[src/rtl/regfile_pkg.sv]
// Shared constants for the general-purpose register file of the five-stage core.
// Widths mirror the core-wide register address and data bus definitions.
package regfile_pkg;

  localparam int REGADDRBUS = 5;
  localparam int REGBUS     = 32;
  localparam int REGNUM     = 32;

  localparam logic [REGBUS-1:0]     ZEROWORD   = '0;
  localparam logic [REGADDRBUS-1:0] NOPREGADDR = '0;

  localparam logic WRITEENABLE = 1'b1;
  localparam logic READENABLE  = 1'b1;

  // This block's reset is active-low regardless of the core-wide reset level.
  localparam logic RST_ACTIVE = 1'b0;

endpackage

[src/rtl/regfile_rdport.sv]
// One combinational read port: reset, enable, zero-register and same-cycle
// write-back bypass are resolved here in priority order.
module regfile_rdport
  import regfile_pkg::*;
#(
  parameter int ADDR_W = REGADDRBUS,
  parameter int DATA_W = REGBUS
) (
  input  logic              i_rst_n,
  input  logic              i_re,
  input  logic [ADDR_W-1:0] i_raddr,
  input  logic              i_we,
  input  logic [ADDR_W-1:0] i_waddr,
  input  logic [DATA_W-1:0] i_wdata,
  input  logic [DATA_W-1:0] i_rword,
  output logic [DATA_W-1:0] o_rdata
);

  // Bypass compares the full index so ID sees the value retiring this cycle.
  always_comb begin
    o_rdata = i_rword;
    if (i_rst_n == RST_ACTIVE) begin
      o_rdata = ZEROWORD;
    end else if (i_re != READENABLE) begin
      o_rdata = ZEROWORD;
    end else if (i_raddr == NOPREGADDR) begin
      o_rdata = ZEROWORD;
    end else if (i_we == WRITEENABLE && i_waddr == i_raddr) begin
      o_rdata = i_wdata;
    end
  end

endmodule

[src/rtl/regfile.sv]
// Register file terminating the MEM/WB write-back bus: one write per cycle,
// two ID operand read ports and an always-enabled debug read port.
module regfile
  import regfile_pkg::*;
#(
  parameter int ADDR_W  = REGADDRBUS,
  parameter int DATA_W  = REGBUS,
  parameter int REG_NUM = REGNUM
) (
  input  logic              clk,
  input  logic              rst_n,
  input  logic              i_we,
  input  logic [ADDR_W-1:0] i_waddr,
  input  logic [DATA_W-1:0] i_wdata,
  input  logic              i_re1,
  input  logic [ADDR_W-1:0] i_raddr1,
  output logic [DATA_W-1:0] o_rdata1,
  input  logic              i_re2,
  input  logic [ADDR_W-1:0] i_raddr2,
  output logic [DATA_W-1:0] o_rdata2,
  input  logic [ADDR_W-1:0] i_dbg_addr,
  output logic [DATA_W-1:0] o_dbg_data
);

  logic [DATA_W-1:0] r_regs [REG_NUM];
  logic              w_wr_commit;

  // Register 0 is never written, so it stays at its reset value of zero.
  assign w_wr_commit = (i_we == WRITEENABLE) && (i_waddr != NOPREGADDR);

  always_ff @(posedge clk or negedge rst_n) begin
    if (!rst_n) begin
      for (int i = 0; i < REG_NUM; i++) begin
        r_regs[i] <= ZEROWORD;
      end
    end else if (w_wr_commit) begin
      r_regs[i_waddr] <= i_wdata;
    end
  end

  regfile_rdport #(.ADDR_W(ADDR_W), .DATA_W(DATA_W)) u_rdport1 (
    .i_rst_n (rst_n),
    .i_re    (i_re1),
    .i_raddr (i_raddr1),
    .i_we    (i_we),
    .i_waddr (i_waddr),
    .i_wdata (i_wdata),
    .i_rword (r_regs[i_raddr1]),
    .o_rdata (o_rdata1)
  );

  regfile_rdport #(.ADDR_W(ADDR_W), .DATA_W(DATA_W)) u_rdport2 (
    .i_rst_n (rst_n),
    .i_re    (i_re2),
    .i_raddr (i_raddr2),
    .i_we    (i_we),
    .i_waddr (i_waddr),
    .i_wdata (i_wdata),
    .i_rword (r_regs[i_raddr2]),
    .o_rdata (o_rdata2)
  );

  regfile_rdport #(.ADDR_W(ADDR_W), .DATA_W(DATA_W)) u_rdport_dbg (
    .i_rst_n (rst_n),
    .i_re    (1'b1),
    .i_raddr (i_dbg_addr),
    .i_we    (i_we),
    .i_waddr (i_waddr),
    .i_wdata (i_wdata),
    .i_rword (r_regs[i_dbg_addr]),
    .o_rdata (o_dbg_data)
  );

endmodule

[config.mk]
export PLATFORM = asap7
export DESIGN_NAME = regfile
export DESIGN_NICKNAME = d
export VERILOG_FILES = /design/src/rtl/regfile_pkg.sv /design/src/rtl/regfile_rdport.sv /design/src/rtl/regfile.sv
export SDC_FILE = /design/constraint.sdc
export NUM_CORES = 2
export LEC_CHECK = 0
export ABC_AREA = 1
export BUFFER_PORTS_ARGS = -buffer_cell BUFx2_ASAP7_75t_R
export CAP_MARGIN = 20
export CORE_ASPECT_RATIO = 1.25
export CORE_MARGIN = 3
export CORE_UTILIZATION = 64
export CORNER = TC
export CTS_CLUSTER_DIAMETER = 30
export DETAILED_ROUTE_END_ITERATION = 16
export PLACE_DENSITY = 0.89
export SYNTH_ARGS = -nofsm -noshare
export SYNTH_HDL_FRONTEND = slang
export SYNTH_SLANG_ARGS = --single-unit
[constraint.sdc]
# times in ps, capacitances in fF
create_clock -name clk -period 480 [get_ports clk]
set_input_delay 96 -clock clk [delete_from_list [all_inputs] [get_ports clk]]
set_output_delay 96 -clock clk [all_outputs]
set_load 2 [all_outputs]
==> flow_metrics.tcl <==
set metrics [dict create \
    route.detailed.wl_per_inst_microns 3.80 \
    nFillCells 8138 \
    place.detailed.instances 11175 \
    die_h_microns 54.3 \
    timing.final.crit_share_pct 113 \
    criticalPathCategory "input port to output pin" \
    synth_area_leader_cell "DFFASRHQNx1_ASAP7_75t_R" \
    floorplan.die_area_sq_mm 0.00243 \
    cts_inserted_buffers 53 \
    synth-seq-cells 992 \
    timing.final.setup_violations 68 \
    rsz_0062_raised_after_global_routing "yes" \
    slew_viol_final 87 \
    synthToLayoutAreaGrowth_pct 10.7 \
    peakVddDrop_mv 4.51 \
    slowest_delay_ps 42 \
    grt_remaining_overflow 0 \
    grt_max_degree 158 \
    groute.usage.overall_pct 20.1 \
    path_category_of_the_worst_min_delay_check "input port to async pin" \
    largest_reg_flops 992 \
    mappedNetlistArea_sq_mm 0.00120 \
    setup.worst_path.start_class "input port" \
    synth_sequential_area_ratio_pct 31.4 \
    worstPathBufferInverterCount 3 \
    drive_gt1_share_pct 16.9 \
    crit_path_cell_trace "BUFx4 -> BUFx10 -> OAI21x1 -> AOI21x1 -> AOI21x1 -> AOI21x1 -> NAND2x1 -> AOI21x1 -> BUFx2" \
    via_count_of_the_first_global_routing_pass 91009 \
    dp_hpwl_microns 28900 \
    hold_ws_ps 13.6 \
    distinct_cell_type_count_of_the_synthesized_netlist 39 \
    cts.clk_slew.worst_paths_ps 17 \
    boundaryPins 153 \
    end_kind "output pin" \
    vias 104605 \
    syn-instance-count 9836 \
    violations "slew limit, setup timing" \
    detail_route.iter0.violations 3166 \
    async_flop_share_pct 100 \
    final_area_sq_mm 0.00132 \
    max_cap_violations 0 \
    worstSkewPairLatency_ps 100 \
    slowest_stage "OAI21x1_ASAP7_75t_R" \
    diodes 0 \
    gpl.final_weighted_congestion 0.679 \
    synth-main-ff-cell "DFFASRHQNx1_ASAP7_75t_R" \
    die_x_microns 44.7 \
    clock_tree.htree_level_count 2 \
    achievable-frequency_mhz 1850 \
    final_nets 10906 \
    synth_area_leaders "DFFASRHQNx1_ASAP7_75t_R (31%), NOR2x1_ASAP7_75t_R (14%), AO21x1_ASAP7_75t_R (12%)" \
    numPortBuffers 152 \
    crit_required_ps 384 \
    worstPathMaxFanout 51 \
    post-layout-total-power_mw 8.36 \
    grt_first_pass_wirelength_microns 59100 \
    relSlewSlack_pct -16.7 \
    commonest_cells_in_the_netlist "NOR2x1_ASAP7_75t_R (1893), AO21x1_ASAP7_75t_R (1574), DFFASRHQNx1_ASAP7_75t_R (992), AOI21x1_ASAP7_75t_R (879), INVx1_ASAP7_75t_R (853)" \
    dpl-instance-area_sq_mm 0.00127 \
    final_cell_count_no_fill 11340 \
    reg_top3 "r_regs (992)" \
    effective_utilization_at_floorplan_pct 64.5 \
    placementRows 178 \
    yosys_warnings 1 \
    clock_tree_from_tritoncts "built" \
    worst_path_most_repeated_cell "AOI21x1_ASAP7_75t_R" \
    cts.sinks 992 \
    power.static_leakage_nw 958 \
    finalHoldViolCount 0 \
    remaining_drc_errors 0 \
    dr.pass1.iters 6 \
    design.core.area_sq_mm 0.00186 \
    final_critical_path_setup_slack_ps -60.5 \
    yosys.cell_count.top_type "NOR2x1_ASAP7_75t_R" \
    finalClockSkew_ps 0 \
    synth.avg_cell_area_sq_um 0.122 \
    worst_path_dominant_cell_family "compound AO/OA/AOI/OAI gates" \
    synth_top_cell_area_share_pct 31.4 \
    drt-total-wl_microns 43100 \
    crit_arrival_ps 445 \
    clk_path_buf_depth 3 \
    worst-slew-pin-transition_ps 373 \
    antenna_left 0 \
    power_density_mw_per_mm2 6310 \
    final_period_minus_worst_setup_slack_ps 541 \
    status "finished, violations left" \
    clockRootBuffer "BUFx16f_ASAP7_75t_R" \
    viasPerCell 9.22 \
    largest-register "r_regs" \
]
## kinds of logic (layout without fill, tap and decap cells)
kind of cell,Yosys count,after routing,synth area share [%]
buffers and inverters,1774,1841,9.21
XOR/XNOR,12,12,0.162
other,1,992,0.00366
flip-flops,992,992,31.4
AO/OA/AOI/OAI,4141,4141,36.6
AND/OR/NAND/NOR,2916,2916,22.6
## routing by layer
layer / up-vias / track usage, % / routed length, microns
M7: - / 0.431 / 103
M1: 33477 / - / -
M3: 14343 / 39.6 / 20000
M4: 2411 / 13.1 / 11100
M6: 33 / 0.503 / 377
M2: 54058 / 37.8 / 8620
M5: 283 / 8.22 / 2900
## power by group
| part | total (mW) | switching [mW] | internal, mW |
|---|---|---|---|
| clock network | 2.26 | 0.952 | 1.30 |
| registers | 3.07 | 0.501 | 2.57 |
| logic | 3.02 | 1.80 | 1.23 |
## final cells by class
cell class	count	area (sq um)	share of cell area, %
clock buffers	82	27.8	2.10
clock inverters	18	2.07	0.156
inverters	864	39.3	2.97
multi-input cells	7069	713	53.8
flip-flops and latches	992	376	28.4
well taps	446	13.0	0.982
tie cells	992	43.4	3.27
repair buffers	875	110	8.27
repair inverters	2	0.233	0.0176
## worst paths after layout
check	startpoint	endpoint	slack [ps]	cells past startpoint
worst min register to register	r_regs[14]$_DFFE_PN0P_	r_regs[14]$_DFFE_PN0P_	76	2
worst min-delay path	rst_n	r_regs[322]$_DFFE_PN0P_	14	2
worst max register to register	r_regs[274]$_DFFE_PN0P_	r_regs[274]$_DFFE_PN0P_	324	2
max in group asynchronous	rst_n	r_regs[436]$_DFFE_PN0P_	130	4
worst max-delay path	i_dbg_addr[2]	o_dbg_data[8]	-61	9
min in group clk	i_wdata[3]	r_regs[259]$_DFFE_PN0P_	22	2
## timing repair
item                                    CTS  global route
pin swaps                                 9           101
endpoints found under the hold margin     1             0
endpoints found under the setup margin   16            84
cloned                                    2            18
gates resized for setup                  30           242
setup buffers                             3            41
hold buffers                              1             0
## placed cells by master (no fill, tap or decap), types with 17 or more instances in the layout
cell and instances:
AND3x1_ASAP7_75t_R 75, NAND2x2_ASAP7_75t_R 44, AND2x2_ASAP7_75t_R 102, NOR2x1_ASAP7_75t_R 1849
NAND2x1_ASAP7_75t_R 599, BUFx12f_ASAP7_75t_R 58, AOI21x1_ASAP7_75t_R 879, BUFx10_ASAP7_75t_R 44
AOI211x1_ASAP7_75t_R 81, NOR2x2_ASAP7_75t_R 46, OR3x1_ASAP7_75t_R 19, OAI22x1_ASAP7_75t_R 78
BUFx4f_ASAP7_75t_R 17, BUFx6f_ASAP7_75t_R 266, BUFx2_ASAP7_75t_R 106, DFFASRHQNx1_ASAP7_75t_R 992
OAI21x1_ASAP7_75t_R 835, OA21x2_ASAP7_75t_R 634, INVx1_ASAP7_75t_R 844, NOR3x1_ASAP7_75t_R 59
AOI221x1_ASAP7_75t_R 28, BUFx24_ASAP7_75t_R 56, NAND3x1_ASAP7_75t_R 119, BUFx8_ASAP7_75t_R 19
AO21x1_ASAP7_75t_R 1574, BUFx3_ASAP7_75t_R 372, TIEHIx1_ASAP7_75t_R 992
## metrics by stage
step / TNS [ps] / setup slack [ps] / utilization (%)
6_report: -1217 / -60.5 / 71.4
3_5_place_dp: -43.8 / -11.2 / 68.7
3_3_place_gp: -38.0 / -15.7 / 68.7
4_1_cts: -1.15 / -1.15 / 70.4
2_1_floorplan: 0 / 72.3 / -
5_1_grt: -853 / -58.9 / 71.4
No activity file was read; power rests on OpenSTA's default activity.
